==> src/rtl/patch_sched_pkg.sv <==
// Shared types and width helpers for the patch stream scheduler.
// Optional perf counters are enabled with PATCH_SCHED_PERF_EN.
package patch_sched_pkg;

    typedef enum logic [1:0] {
        IDLE  = 2'd0,
        RUN   = 2'd1,
        DRAIN = 2'd2,
        DONE  = 2'd3
    } state_t;

    localparam int TAG_IDX_W = 16;

    typedef struct packed {
        logic [TAG_IDX_W-1:0] patch_idx;
        logic [TAG_IDX_W-1:0] pos_idx;
        logic                 last_patch_beat;
        logic                 last;
    } beat_tag_t;

    function automatic int clog2_min1(input int v);
        return (v <= 2) ? 1 : $clog2(v);
    endfunction

    function automatic bit is_pow2(input int v);
        return (v > 0) && ((v & (v - 1)) == 0);
    endfunction

    function automatic int total_patches(input int w, input int h, input int p);
        return (w / p) * (h / p);
    endfunction

    function automatic int patch_idx_w(input int w, input int h, input int p);
        return clog2_min1(total_patches(w, h, p));
    endfunction

    function automatic int pos_idx_w(input int p);
        return clog2_min1(p * p);
    endfunction

endpackage

==> src/rtl/patch_stream_scheduler_addr_gen.sv <==
// Patch-major address walker: pixel column, pixel row, patch column, patch row.
// Produces the raster address and the beat tag for the current position.
module patch_addr_gen
    import patch_sched_pkg::*;
#(
    parameter int IMG_WIDTH  = 16,
    parameter int IMG_HEIGHT = 16,
    parameter int PATCH_SIZE = 4,
    parameter int ADDR_WIDTH = 8
) (
    input  logic                  clk,
    input  logic                  reset,
    input  logic                  clear,
    input  logic                  advance,
    output logic [ADDR_WIDTH-1:0] addr,
    output beat_tag_t             tag,
    output logic                  last
);

    localparam int PX   = IMG_WIDTH / PATCH_SIZE;
    localparam int PY   = IMG_HEIGHT / PATCH_SIZE;
    localparam int PW   = clog2_min1(PATCH_SIZE);
    localparam int CW_X = clog2_min1(PX);
    localparam int CW_Y = clog2_min1(PY);
    localparam int PIW  = patch_idx_w(IMG_WIDTH, IMG_HEIGHT, PATCH_SIZE);
    localparam int QW   = pos_idx_w(PATCH_SIZE);

    logic [CW_Y-1:0] pr;
    logic [CW_X-1:0] pc;
    logic [PW-1:0]   r;
    logic [PW-1:0]   c;
    logic            c_wrap;
    logic            r_wrap;
    logic            pc_wrap;
    logic            pr_wrap;
    logic [PIW-1:0]  patch_idx;
    logic [QW-1:0]   pos_idx;

    assign c_wrap  = (c == PW'(PATCH_SIZE - 1));
    assign r_wrap  = (r == PW'(PATCH_SIZE - 1));
    assign pc_wrap = (pc == CW_X'(PX - 1));
    assign pr_wrap = (pr == CW_Y'(PY - 1));

    always_ff @(posedge clk) begin
        if (reset || clear) begin
            pr <= '0;
            pc <= '0;
            r  <= '0;
            c  <= '0;
        end else if (advance) begin
            c <= c_wrap ? '0 : c + 1'b1;
            if (c_wrap) begin
                r <= r_wrap ? '0 : r + 1'b1;
                if (r_wrap) begin
                    pc <= pc_wrap ? '0 : pc + 1'b1;
                    if (pc_wrap) begin
                        pr <= pr_wrap ? '0 : pr + 1'b1;
                    end
                end
            end
        end
    end

    assign addr = (ADDR_WIDTH'(pr) * ADDR_WIDTH'(PATCH_SIZE) + ADDR_WIDTH'(r))
                  * ADDR_WIDTH'(IMG_WIDTH)
                  + ADDR_WIDTH'(pc) * ADDR_WIDTH'(PATCH_SIZE)
                  + ADDR_WIDTH'(c);

    assign patch_idx = PIW'(pr) * PIW'(PX) + PIW'(pc);
    assign pos_idx   = QW'(r) * QW'(PATCH_SIZE) + QW'(c);
    assign last      = pr_wrap && pc_wrap && r_wrap && c_wrap;

    always_comb begin
        tag                 = '0;
        tag.patch_idx       = TAG_IDX_W'(patch_idx);
        tag.pos_idx         = TAG_IDX_W'(pos_idx);
        tag.last_patch_beat = r_wrap && c_wrap;
        tag.last            = last;
    end

endmodule

==> src/rtl/patch_stream_scheduler.sv <==
// Patch-major streamer: credit-paced SRAM reads into a small output FIFO.
// Define PATCH_SCHED_PERF_EN to add stall_cycles/frame_cycles counters.
module patch_stream_scheduler
    import patch_sched_pkg::*;
#(
    parameter int PIXEL_WIDTH = 24,
    parameter int IMG_WIDTH   = 16,
    parameter int IMG_HEIGHT  = 16,
    parameter int PATCH_SIZE  = 4,
    parameter int RD_LATENCY  = 1,
    parameter int ADDR_WIDTH  = $clog2(IMG_WIDTH * IMG_HEIGHT),
    localparam int PATCH_IDX_W = patch_idx_w(IMG_WIDTH, IMG_HEIGHT, PATCH_SIZE),
    localparam int POS_IDX_W   = pos_idx_w(PATCH_SIZE)
) (
    input  logic                   clk,
    input  logic                   reset,
    input  logic                   start,
    output logic                   busy,
    output logic                   done,
    input  logic                   done_ack,
    output logic                   mem_rd_en,
    output logic [ADDR_WIDTH-1:0]  mem_rd_addr,
    input  logic [PIXEL_WIDTH-1:0] mem_rd_data,
    output logic                   out_valid,
    input  logic                   out_ready,
    output logic [PIXEL_WIDTH-1:0] out_data,
    output logic [PATCH_IDX_W-1:0] out_patch_idx,
    output logic [POS_IDX_W-1:0]   out_pos_idx,
    output logic                   out_last_patch_beat,
    output logic                   out_last
`ifdef PATCH_SCHED_PERF_EN
   ,output logic [31:0]            stall_cycles
   ,output logic [31:0]            frame_cycles
`endif
);

    if ((IMG_WIDTH % PATCH_SIZE) != 0 || (IMG_HEIGHT % PATCH_SIZE) != 0
        || !is_pow2(PATCH_SIZE)) begin : g_bad_geometry
        $error("patch_stream_scheduler: bad image/patch geometry");
    end

    if (RD_LATENCY < 1 || RD_LATENCY > 4) begin : g_bad_latency
        $error("patch_stream_scheduler: RD_LATENCY must be 1..4");
    end

    localparam int D     = RD_LATENCY + 1;
    localparam int PTR_W = clog2_min1(D);
    localparam int CNT_W = $clog2(D + 1) + 1;

    state_t state;
    state_t state_nxt;

    logic                  start_acc;
    logic                  issue;
    logic                  pop;
    logic                  wr;
    logic                  credit_ok;
    logic                  ag_last;
    logic [ADDR_WIDTH-1:0] ag_addr;
    beat_tag_t             ag_tag;

    logic [RD_LATENCY-1:0] pipe_vld;
    beat_tag_t             pipe_tag [RD_LATENCY];

    logic [PIXEL_WIDTH-1:0] fifo_data [D];
    beat_tag_t              fifo_tag  [D];
    logic [PTR_W-1:0]       wptr;
    logic [PTR_W-1:0]       rptr;
    logic [CNT_W-1:0]       fifo_cnt;
    logic [CNT_W-1:0]       inflight;
    beat_tag_t              head_tag;
    logic                   unused_tag_bits;

    function automatic logic [PTR_W-1:0] ptr_inc(input logic [PTR_W-1:0] p);
        return (p == PTR_W'(D - 1)) ? '0 : p + 1'b1;
    endfunction

    patch_addr_gen #(
        .IMG_WIDTH  (IMG_WIDTH),
        .IMG_HEIGHT (IMG_HEIGHT),
        .PATCH_SIZE (PATCH_SIZE),
        .ADDR_WIDTH (ADDR_WIDTH)
    ) u_addr_gen (
        .clk     (clk),
        .reset   (reset),
        .clear   (start_acc),
        .advance (issue),
        .addr    (ag_addr),
        .tag     (ag_tag),
        .last    (ag_last)
    );

    always_ff @(posedge clk) begin
        if (reset) begin
            state <= IDLE;
        end else begin
            state <= state_nxt;
        end
    end

    always_comb begin
        state_nxt = state;
        unique case (state)
            IDLE:    if (start) state_nxt = RUN;
            RUN:     if (issue && ag_last) state_nxt = DRAIN;
            DRAIN:   if (pop && head_tag.last) state_nxt = DONE;
            DONE:    if (done_ack) state_nxt = IDLE;
            default: state_nxt = IDLE;
        endcase
    end

    always_comb begin
        busy = 1'b0;
        done = 1'b0;
        unique case (state)
            RUN, DRAIN: busy = 1'b1;
            DONE:       done = 1'b1;
            default:    ;
        endcase
    end

    assign start_acc = (state == IDLE) && start;

    always_comb begin
        inflight = '0;
        for (int i = 0; i < RD_LATENCY; i++) begin
            inflight = inflight + CNT_W'(pipe_vld[i]);
        end
    end

    // A beat leaving this cycle frees its slot, keeping one beat per cycle.
    assign credit_ok   = (inflight + fifo_cnt) < (CNT_W'(D) + CNT_W'(pop));
    assign issue       = (state == RUN) && credit_ok;
    assign mem_rd_en   = issue;
    assign mem_rd_addr = ag_addr;

    always_ff @(posedge clk) begin
        if (reset) begin
            pipe_vld <= '0;
        end else begin
            pipe_vld[0] <= issue;
            for (int i = 1; i < RD_LATENCY; i++) begin
                pipe_vld[i] <= pipe_vld[i-1];
            end
        end
    end

    always_ff @(posedge clk) begin
        pipe_tag[0] <= ag_tag;
        for (int i = 1; i < RD_LATENCY; i++) begin
            pipe_tag[i] <= pipe_tag[i-1];
        end
    end

    assign wr = pipe_vld[RD_LATENCY-1];

    always_ff @(posedge clk) begin
        if (reset) begin
            wptr     <= '0;
            rptr     <= '0;
            fifo_cnt <= '0;
        end else begin
            if (wr) begin
                wptr <= ptr_inc(wptr);
            end
            if (pop) begin
                rptr <= ptr_inc(rptr);
            end
            fifo_cnt <= fifo_cnt + CNT_W'(wr) - CNT_W'(pop);
        end
    end

    always_ff @(posedge clk) begin
        if (wr) begin
            fifo_data[wptr] <= mem_rd_data;
            fifo_tag[wptr]  <= pipe_tag[RD_LATENCY-1];
        end
    end

    assign out_valid = (fifo_cnt != '0);
    assign pop       = out_valid && out_ready;
    assign head_tag  = fifo_tag[rptr];

    // Gate with valid so an empty FIFO presents all-zero fields.
    assign out_data            = out_valid ? fifo_data[rptr] : '0;
    assign out_patch_idx       = out_valid ? head_tag.patch_idx[PATCH_IDX_W-1:0] : '0;
    assign out_pos_idx         = out_valid ? head_tag.pos_idx[POS_IDX_W-1:0] : '0;
    assign out_last_patch_beat = out_valid && head_tag.last_patch_beat;
    assign out_last            = out_valid && head_tag.last;
    assign unused_tag_bits     = ^{head_tag.patch_idx, head_tag.pos_idx};

`ifdef PATCH_SCHED_PERF_EN
    always_ff @(posedge clk) begin
        if (reset || start_acc) begin
            stall_cycles <= '0;
            frame_cycles <= '0;
        end else if (busy) begin
            frame_cycles <= frame_cycles + 32'd1;
            if (out_valid && !out_ready) begin
                stall_cycles <= stall_cycles + 32'd1;
            end
        end
    end
`endif

endmodule

==> config.mk <==
export PLATFORM = asap7
export DESIGN_NAME = patch_stream_scheduler
export DESIGN_NICKNAME = d
export VERILOG_FILES = /design/src/rtl/patch_sched_pkg.sv /design/src/rtl/patch_stream_scheduler_addr_gen.sv /design/src/rtl/patch_stream_scheduler.sv
export SDC_FILE = /design/constraint.sdc
export NUM_CORES = 1
export LEC_CHECK = 0
export ABC_AREA = 1
export BUFFER_PORTS_ARGS = -buffer_cell BUFx4_ASAP7_75t_R
export CAP_MARGIN = 40
export CORE_ASPECT_RATIO = 0.75
export CORE_MARGIN = 2.5
export CORE_UTILIZATION = 30
export CORNER = WC
export DETAILED_ROUTE_END_ITERATION = 16
export PLACE_DENSITY = 0.46
export RECOVER_POWER = 100
export SYNTH_ARGS = -nofsm -noshare
export SYNTH_HDL_FRONTEND = slang
export SYNTH_SLANG_ARGS = --single-unit
==> constraint.sdc <==
# times in ps, capacitances in fF
create_clock -name clk -period 670 [get_ports clk]
set_clock_uncertainty 15 [all_clocks]
set_input_delay 67 -clock clk [delete_from_list [all_inputs] [get_ports clk]]
set_output_delay 67 -clock clk [all_outputs]
set_load 1 [all_outputs]
-- After elaboration in Yosys (flattened, before gate mapping)
Memory sizes are Yosys's and may differ from the RTL's. A register that Yosys moved wholly into a read port is not among the register bits.
Cells that the tools add are included.
- register bits: 16
- RAM bits: 126
- input bits: 29
- logic and storage cells: 79
- memories: 3
- $add $sub $neg: 14
- order comparisons: 1
- equality and inequality tests: 11
- mux-type cells: 22
- reduce and logical (&&, ||, !) cells: 19
- memories (memory ; words ; width ; read ports ; clocked after memory_dff ; write ports ; line ; RTL):
    fifo_tag ; 2 ; 34 ; 1 ; 1 ; 1 ; patch_stream_scheduler.sv:66 ; beat_tag_t fifo_tag [D];
    fifo_data ; 2 ; 24 ; 1 ; 1 ; 1 ; patch_stream_scheduler.sv:65 ; logic [PIXEL_WIDTH-1:0] fifo_data [D];
    pipe_tag ; 1 ; 10 ; 1 ; 0 ; 1 ; patch_stream_scheduler.sv:63 ; beat_tag_t pipe_tag [RD_LATENCY];
- operator list (kind ; count):
    $mux W24 ; 1
    $mux W2 ; 8
    $add A4 B2 Y4 ; 3
    $eq A2 B2 Y1 const B ; 6
    $logic_and A1 B1 Y1 ; 11
    $mux W1 ; 10
    $add A2 B1 Y2 const B ; 4
    $add A8 B2 Y8 ; 1
    $add A8 B4 Y8 ; 1
    $mux W4 ; 2
    $ne A2 B2 Y1 const B ; 4
    $pmux W2 S4 ; 1
    $reduce_and A4 Y1 ; 2
    $add A2 B1 Y3 const A ; 1
    $add A3 B1 Y3 ; 1
    $lt A3 B3 Y1 ; 1
    $reduce_and A3 Y1 ; 1
    $reduce_bool A3 Y1 ; 1
    $sub A3 B1 Y3 ; 1
    $add A1 B1 Y1 const B ; 2
    $eq A2 B1 Y1 const B ; 1
    $logic_not A2 Y1 ; 1
    $reduce_and A2 Y1 ; 1
    $reduce_or A2 Y1 ; 1
    $logic_or A1 B1 Y1 ; 1

-- Logic depth before layout (Yosys ltp)
Gate-level depths: netlist (run 1).
- depth in word-level cells: 8
- mapped depth: 10

-- Modules after synthesis
From an unflattened synthesis (run 1), not the netlist that was laid out.
- cells, all modules: 536
- area, all modules: 65.173 µm²
- modules (own cells, without submodules) (module ; instances ; cells an instance ; area an instance (µm²) ; seq. area each (µm²)):
    patch_stream_scheduler ; 1 ; 451 ; 55.856 ; 25.369
    patch_addr_gen ; 1 ; 85 ; 9.317 ; 2.333

-- Worst setup path after synthesis (run 1)
OpenSTA, ideal clock, no wires.
- kind: register to register
- start: reg fifo_cnt[0]
- end: reg u_addr_gen.pc[0]
- data arrival time: 368.7 ps
- data required time: 625.2 ps
- path slack: 256.5 ps
- cell stages (with the launch flop): 9
- period minus slack after synthesis: 413.5 ps
- cell sequence: DFFHQNx1 NAND2x1 OAI21x1 OAI21x1 AND2x4 BUFx12f NAND2x2 AND2x4 NOR2x2
- cells in the longest elaborated chain, start to end: 6
- elaborated cells on any way between the ends: 7
- those cells by class: add/sub: 2; order compare: 1; reduce/logical: 4
- ends and longest elaborated chain (item ; line ; RTL):
    start: declaration ; patch_stream_scheduler.sv:69 ; logic [CNT_W-1:0] fifo_cnt;
    start signal: assignment ; patch_stream_scheduler.sv:169 ; fifo_cnt <= fifo_cnt + CNT_W'(wr) - CNT_W'(pop);
    $reduce_bool A3 Y1 ; patch_stream_scheduler.sv:180 ; assign out_valid = (fifo_cnt != '0);
    $logic_and A1 B1 Y1 ; patch_stream_scheduler.sv:181 ; assign pop = out_valid && out_ready;
    $add A2 B1 Y3 ; patch_stream_scheduler.sv:132 ; assign credit_ok = (inflight + fifo_cnt) < (CNT_W'(D) + CNT_W'(pop));
    $lt A3 B3 Y1 (*) ; patch_stream_scheduler.sv:132 ;
    $logic_and A1 B1 Y1 (*) ; patch_stream_scheduler.sv:133 ; assign issue = (state == RUN) && credit_ok;
    net mem_rd_en ; patch_stream_scheduler.sv:21 ; output logic mem_rd_en,
    $reduce_and A3 Y1 (no line) (*) ; - ;
    end signal: assignment ; patch_stream_scheduler_addr_gen.sv:55 ; pc <= pc_wrap ? '0 : pc + 1'b1;
    end: declaration ; patch_stream_scheduler_addr_gen.sv:29 ; logic [CW_X-1:0] pc;
Mark *: on every way through the listed nets, which the timed path passes. The rest lies on a longest branch.
A chain may end at the register's enable or synchronous reset.

==> impl_metrics.toml, run 1 <==
[cells_and_area]
fin_nets = 621
antenna_cells = 0
synthToLayoutAreaGrowth_pct = 18.9
drive_above_1_share_pct = 30.8
final_util_pct = 36.9

[cts]
cts_tree = "done"
cts.sinks = 95
path_clk_slew_ps = 44
clock_latency_ps = 96
cts_buffer_depth = 2
root_buffer = "BUFx4"
ctsResizeCount = 0
htree_levels = 3
cts_buffers = 9

[place]
place_hpwl_um = 990
gp_congestion = 0.496
port_buffers = 74

[route]
wirelength_mm = 1.37
wire_per_inst_um = 2.00
ant_nets = 0
vias = 4208
drt_iter0_markers = 71
via_per_inst = 6.13
drcViolationCount = 0
firstDrtPassIters = 3

[floorplan]
start_util_pct = 31.1
fp.dieArea_sq_um = 381
die_h_um = 17.6
ios = 75
rows = 45
core_region_area_sq_um = 203
die_x_um = 21.7

[power]
p_per_area_nw_per_um2 = 7680
combPwrFrac_pct = 41.1
swShare_pct = 33.0
p_sw_mw = 0.190
p_leak_nw = 1020
p_seq_share_pct = 42.0
total_power_mw = 0.575
intPower_mw = 0.384
clkPwrFrac_pct = 16.9
max-vdd-ir-drop_mv = 2.33

[setup_path]
crit_path_top_delay_cell = "DFFHQNx2"
worstPathRequired_ps = 588
path_delay_family = "flip-flops"
cp.depth = 5
slowest_delay_ps = 180
critPathKind = "reg2out"
startpoint_type = "flop"
arrival_ps = 527
worstPathCellList = "BUFx3 > NOR2x1 > AO21x1 > AND2x2 > BUFx4"
cp_max_fo = 29
reg2reg_depth = 5
end_kind = "output port"
worst-path-buf-inv = 2

[yosys]
syn_avg_cell_area_sq_um = 0.123
yosys_register_bits = 95
syn_area_sq_um = 63.0
netlist_instances = 511
yosysWarningCount = 1
syn-num-nets = 540
synth-seq-area-share_pct = 44.0
yosys.cell_types.count = 24

[timing]
finalSetupViolations = 0
max_slew.worst_pin.slew_ps = 256
rsz0062_at_grt = "no"
fmax_ghz = 1.64
tns_ps = 0
hold_viol_final = 0
period_needed_ps = 609
slew_viol_final = 0
max_slew_margin_pct = 20.1
post-route-period-util_pct = 90.9

[status]
status = "completed"

[global_routing]
track_usage_pct = 4.37
grt_max_degree = 36
first_global_vias = 3952
grt_overflow = 0
grt_pass1_wl_mm = 2.10

[hold_path]
holdCritPathClass = "in2reg"
min_path_cells = 3

[run]
max_cap_violations = 0
-- final timing paths --
check / startpoint / to / slack, ps
worst max-delay path: flop / out_patch_idx[3] / 61
worst min-delay path: mem_rd_data[17] / fifo_data[1][17]$_DFFE_PP_ / 20
worst min register to register: fifo_tag[1][21]$_DFFE_PP_ / fifo_tag[1][21]$_DFFE_PP_ / 62
worst max register to register: pipe_vld$_SDFF_PP0_ / fifo_tag[0][21]$_DFFE_PP_ / 173
-- per-layer routing --
metal  global-route usage (%)  routed length (um)  part of all wire (%)
M6                          0                   0                     0
M7                          0                   0                     0
M2                       10.2                 630                    46
M3                       7.56                 568                    41
M5                       1.51                  61                   4.4
M4                       2.11                 109                   8.0
-- placed cells by master, fill, tap and decap left out --
master	Yosys	routed
BUFx3	1	2
DFFHQNx1	95	93
XOR2x1	1	1
BUFx2	37	34
OR2x2	1	1
INVx2	0	1
AND3x2	2	2
BUFx4	0	83
NOR2x1	78	78
NAND2x1	14	15
INVx3	2	2
INVx1	56	57
AND3x1	28	28
OA21x2	6	6
OR3x1	12	12
AND2x2	39	40
NAND2x2	2	1
OAI21x1	18	18
AOI21x1	9	9
BUFx10	0	1
DFFHQNx2	0	2
NOR2x2	2	2
XOR2x2	1	1
BUFx24	0	2
AO21x1	99	99
NAND3x1	3	3
AND2x4	3	2
BUFx4f	0	2
-- per-stage QoR --
stage	setup slack, ps	hold slack [ps]	cell area (sq um)	instances
5_1_grt	28.7	11.2	74.9	687
3_3_place_gp	184	63.2	70.7	644
3_5_place_dp	183	62.9	70.7	644
6_report	61.2	19.9	74.9	687
2_1_floorplan	257	60.5	63.0	511
4_1_cts	66.7	2.16	75.0	686
-- cells in the mapped netlist, drive strengths merged --
| library cell | count | area (sq um) |
|---|---|---|
| NAND3 | 3 | 0.481 |
| BUF | 40 | 3.19 |
| XOR2 | 2 | 0.335 |
| OR3 | 12 | 1.05 |
| NOR2 | 80 | 7.12 |
| AO21 | 99 | 8.66 |
| OR2 | 1 | 0.0875 |
| NAND2 | 16 | 1.52 |
| AOI21 | 9 | 1.05 |
| AND3 | 30 | 2.65 |
| OAI21 | 18 | 2.10 |
| AND2 | 42 | 3.85 |
| OA21 | 6 | 0.612 |
| INV | 58 | 2.60 |
| DFFHQN | 95 | 27.7 |
-- final cells by class --
type                       instances  area (sq um)
timing repair buffer             110          10.2
clock buffer                      14          2.23
tap                               90          2.62
multi-input combinational        318          29.4
fill                            1021           128
sequential                        95          27.7
clock inverter                     2         0.146
inverter                          58          2.55
-- power groups by stage --
stage / sequential, mW / combinational [mW] / clock (mW)
after global placement: 0.249 / 0.239 / 0
after detailed placement: 0.249 / 0.240 / 0
final: 0.242 / 0.236 / 0.0970
after floorplan: 0.239 / 0.194 / 0
after global routing: 0.245 / 0.254 / 0.104
after CTS: 0.242 / 0.243 / 0.0995
-- sequential cells by signal, indices dropped and copies added (netlist names), named ones only --
| signal | count |
|---|---|
| wptr | 1 |
| u_addr_gen.r | 2 |
| fifo_data | 48 |
| u_addr_gen.c | 2 |
| rptr | 1 |
| pipe_vld | 1 |
| u_addr_gen.pr | 2 |
| fifo_tag | 20 |
| fifo_cnt | 3 |
| pipe_tag | 10 |
| u_addr_gen.pc | 2 |
| state | 2 |
-- tightest hold or removal path, delay by kind of cell --
| kind | cells | cell delay [ps] |
|---|---|---|
| compound gates | 1 | 31 |
| buf+inv | 2 | 60 |
-- logic make-up (layout without fill, tap and decap cells) --
| kind of cell | count (synthesis) | count (layout) | synth area share (%) |
|---|---|---|---|
| DFF | 95 | 95 | 44.0 |
| buffers and inverters | 98 | 184 | 9.19 |
| xor gates and xnor gates | 2 | 2 | 0.532 |
| and+or+nand+nor | 184 | 184 | 26.6 |
| AOI/OAI and AO/OA | 132 | 132 | 19.7 |
-- repair_timing --
item | CTS | global route
setup endpoints to repair | 0 | 0
endpoints found under the hold margin | 28 | 1
setup buffers | 0 | 0
hold buffers | 26 | 1
(Power assumes the default switching activity.)
==> run 2: changes to the inputs <==
Settings changed: CORE_MARGIN 2.5 to default, SLEW_MARGIN from default to 20.
==> impl_metrics.toml, run 2 (synthesized netlist as in run 1, its figures left out) <==
[timing]
slew_viol_final = 0
max_slew_margin_pct = 6.56
period_needed_ps = 613
max_slew.worst_pin.slew_ps = 299
hold_ws_ps = 17.9
fmax_ghz = 1.63
hold_viol_final = 0
finalSetupViolations = 0
fin_ws_ps = 56.7
post-route-period-util_pct = 91.5
rsz0062_at_grt = "no"
tns_ps = 0

[status]
status = "completed"

[route]
wirelength_mm = 1.24
vias = 4233
drt_iter0_markers = 60
drcViolationCount = 0
via_per_inst = 6.15
wire_per_inst_um = 1.81
firstDrtPassIters = 3
ant_nets = 0

[floorplan]
core_region_area_sq_um = 207
ios = 75
die_h_um = 14.6
die_x_um = 18.7
rows = 46
fp.dieArea_sq_um = 273
start_util_pct = 30.4

[place]
place_hpwl_um = 854
port_buffers = 74
dp_slack_ps = 173
place_inst = 644
gp_congestion = 0.520
post_dp_cell_area_sq_um = 70.7

[cts]
cts_buffers = 9
root_buffer = "BUFx4"
htree_levels = 3
cts_buffer_depth = 2
cts_tree = "done"
ctsResizeCount = 0
cts.sinks = 95
path_clk_slew_ps = 50
clock_latency_ps = 100

[hold_path]
hold_end = "fifo_data[1][20]$_DFFE_PP_"
holdCritPathClass = "in2reg"
min-delay-start = "mem_rd_data[20]"
min_path_cells = 3

[cells_and_area]
finalInstanceArea_sq_um = 75.2
ff_latch_area_sq_um = 27.7
fin_nets = 620
fillers = 1026
synthToLayoutAreaGrowth_pct = 19.3
final_util_pct = 36.3
stdcell_count = 688
drive_above_1_share_pct = 30.9
antenna_cells = 0
layout_commonest_cell = "AO21x1"
final_cell_mix = "AO21x1, DFFHQNx1, BUFx4, NOR2x1, INVx1"
largest_reg_flops = 48
regMostFlops = "fifo_data"
multi_input_area_sq_um = 29.5
reg.largest.list = "fifo_data: 48 flops, fifo_tag: 20 flops, pipe_tag: 10 flops"

[global_routing]
first_global_vias = 4000
grt_max_degree = 52
track_usage_pct = 5.76
grt_pass1_wl_mm = 1.98
grt_overflow = 0

[setup_path]
crit_path_top_delay_cell = "DFFHQNx3"
slowest_delay_ps = 149
reg2reg_from = "pipe_vld$_SDFF_PP0_"
worstPathCellList = "BUFx2 > NOR2x1 > AO21x1 > AND2x2 > BUFx4"
worstPathRequired_ps = 588
path_delay_family = "buffers and inverters"
rr_endpoint = "fifo_tag[0][1]$_DFFE_PP_"
reg2reg_depth = 5
arrival_ps = 531
worst-path-buf-inv = 2
critPathKind = "reg2out"
end_kind = "output port"
startpoint_type = "flop"
cp.depth = 5
r2r_setup_slack_ps = 167
cp_max_fo = 28

[power]
p_seq_share_pct = 42.4
swShare_pct = 34.1
combPwrFrac_pct = 41.5
intPower_mw = 0.374
clkPwrFrac_pct = 16.1
p_per_area_nw_per_um2 = 7570
p_leak_nw = 1020
p_sw_mw = 0.194
max-vdd-ir-drop_mv = 2.41
total_power_mw = 0.569

[run]
max_cap_violations = 0
## run 2: power by group through the flow
stage | combinational (mW) | sequential [mW] | clock, mW
after floorplan | 0.194 | 0.239 | 0
after global placement | 0.236 | 0.248 | 0
after detailed placement | 0.237 | 0.248 | 0
after CTS | 0.240 | 0.242 | 0.0937
after global routing | 0.252 | 0.245 | 0.0976
final | 0.236 | 0.241 | 0.0916
## run 2: worst max path at each step
stage,start,end,slack [ps]
3_5_place_dp,pipe_vld$_SDFF_PP0_,u_addr_gen.r[0]$_SDFFE_PP0P_,173
4_1_cts,pipe_vld$_SDFF_PP0_,mem_rd_en,63
3_3_place_gp,pipe_vld$_SDFF_PP0_,u_addr_gen.r[0]$_SDFFE_PP0P_,185
2_1_floorplan,fifo_cnt[0]$_SDFF_PP0_,u_addr_gen.pc[0]$_SDFFE_PP0P_,257
5_1_grt,flop,out_data[17],30
6_report,flop,out_pos_idx[1],57
## run 2: layout make-up
type	count	area share, %
clock inverters	4	1.22
multi-input cells	318	39.2
flip-flops and latches	95	36.9
inverters	58	3.43
clock buffers	12	2.23
repair buffers	109	13.4
well taps	92	3.57
## run 2: timing repair
| action | CTS | global route |
|---|---|---|
| endpoints found under the hold margin | 27 | 1 |
| setup buffers | 0 | 0 |
| hold buffers | 25 | 1 |
| setup endpoints to repair | 0 | 0 |
## run 2: layer usage
layer / vias to the layer above / GRT usage (%) / wire length (um)
M3: 161 / 10.8 / 562
M4: 50 / 2.22 / 78
M2: 2248 / 13.5 / 563
M7: - / 0 / 0
M1: 1774 / - / -
M6: 0 / 0 / 0
M5: 0 / 1.62 / 37
## run 2: tightest hold or removal path, delay by kind of cell
| kind | cells | cell delay [ps] |
|---|---|---|
| buf+inv | 2 | 61 |
| compound gates | 1 | 32 |
==> run 3: changes to the inputs <==
Settings changed: PLACE_DENSITY 0.46 to 0.54, REMOVE_ABC_BUFFERS from default to 1.
==> impl_metrics.toml, run 3 (synthesized netlist as in run 1, its figures left out) <==
[cts]
cts_buffers = 9
postCtsSetupBuffers = 0
cts_buffer_depth = 2
clock_latency_ps = 96
path_clk_slew_ps = 44
cts.sinks = 95
htree_levels = 3
cts_tree = "done"
ctsResizeCount = 0
root_buffer = "BUFx4"

[timing]
finalSetupViolations = 0
hold_viol_final = 0
max_slew.worst_pin.slew_ps = 223
hold_ws_ps = 3.62
post-route-period-util_pct = 90.6
slew_viol_final = 0
fmax_ghz = 1.65
max_slew_margin_pct = 30.2
fin_ws_ps = 62.9
period_needed_ps = 607
rsz0062_at_grt = "no"

[setup_path]
end_kind = "output port"
arrival_ps = 525
r2r_setup_slack_ps = 122
worstPathRequired_ps = 588
cp_max_fo = 32
startpoint_type = "flop"
reg2reg_from = "pipe_vld$_SDFF_PP0_"
rr_endpoint = "fifo_tag[0][3]$_DFFE_PP_"
reg2reg_depth = 5
critPathKind = "reg2out"

[place]
dp_slack_ps = 177
port_buffers = 74
place_hpwl_um = 845
gp_congestion = 0.514
post_dp_cell_area_sq_um = 70.8

[power]
total_power_mw = 0.568
max-vdd-ir-drop_mv = 2.65
p_per_area_nw_per_um2 = 7560
p_leak_nw = 1010

[floorplan]
die_x_um = 18.7
fp.dieArea_sq_um = 273
core_region_area_sq_um = 207
start_util_pct = 30.4
die_h_um = 14.6
ios = 75
rows = 46

[cells_and_area]
synthToLayoutAreaGrowth_pct = 19.3
drive_above_1_share_pct = 30.5
multi_input_area_sq_um = 29.5
regMostFlops = "fifo_data"
final_util_pct = 36.3
antenna_cells = 0
finalInstanceArea_sq_um = 75.1
largest_reg_flops = 48
layout_commonest_cell = "AO21x1"
ff_latch_area_sq_um = 27.7
fin_nets = 617
reg.largest.list = "fifo_data: 48 flops, fifo_tag: 20 flops, pipe_tag: 10 flops"
final_cell_mix = "AO21x1, DFFHQNx1, BUFx4, NOR2x1, INVx1"
fillers = 1005

[hold_path]
holdCritPathClass = "in2reg"
min-delay-start = "reset"
hold_end = "fifo_cnt[1]$_SDFF_PP0_"
min_path_cells = 3

[route]
via_per_inst = 6.20
wire_per_inst_um = 1.80
drt_iter0_markers = 83
wirelength_mm = 1.24
vias = 4248
ant_nets = 0
firstDrtPassIters = 2
drcViolationCount = 0

[global_routing]
grt.busiest_layer = "M2"
grtUsagem3_pct = 10.4
first_global_vias = 4132
track_usage_pct = 5.65
grtUsagem2_pct = 13.7
grt_max_degree = 36
grt_overflow = 0
grt_pass1_wl_mm = 1.99
global_route.usage.m4_pct = 2.48

[status]
status = "completed"

[run]
max_cap_violations = 0
[run 3: where the power goes]
group	internal, mW	total [mW]	switching (mW)
Combinational	0.122	0.235	0.112
Sequential	0.210	0.242	0.0326
Clock	0.0407	0.0907	0.0500
Total	0.373	0.568	0.194
[run 3: timing repair]
action	4_1_cts	5_1_grt
hold buffers	25	0
endpoints found under the hold margin	26	0
endpoints found under the setup margin	0	0
[run 3: worst max-delay path by stage]
stage	startpoint	to	slack (ps)	cells past startpoint
global placement	pipe_vld$_SDFF_PP0_	u_addr_gen.r[0]$_SDFFE_PP0P_	184	6
finish	flop	out_data[4]	63	5
CTS	pipe_vld$_SDFF_PP0_	mem_rd_en	68	5
floorplan	wptr$_SDFFE_PP0P_	wptr$_SDFFE_PP0P_	-19	3
global route	flop	out_data[4]	39	5
detailed placement	pipe_vld$_SDFF_PP0_	u_addr_gen.r[0]$_SDFFE_PP0P_	177	6
[run 3: final cells by class]
class / count / area share (%)
Timing Repair Buffer: 106 / 13.2
Clock inverter: 5 / 1.61
Sequential cell: 95 / 36.9
Tap cell: 92 / 3.57
Inverter: 58 / 3.43
Clock buffer: 11 / 2.08
Multi-Input combinational cell: 318 / 39.2
[run 3: worst max-delay path, cell delays in order, from the launching register on]
cell and delay, ps:
DFFHQNx3 162, BUFx3 108, NOR2x1 42, AO21x1 39
AND2x2 30, BUFx4 40
[run 3: metrics by stage]
stage | std cells | TNS, ps
finish | 685 | 0
global route | 685 | 0
detailed placement | 644 | 0
global placement | 644 | 0
floorplan | 471 | -335
CTS | 685 | 0
[run 3: per-layer routing]
metal | up-vias | wire, um
M5 | 0 | 26
M4 | 35 | 103
M1 | 1767 | -
M7 | - | 0
M2 | 2278 | 565
M6 | 0 | 0
M3 | 168 | 540
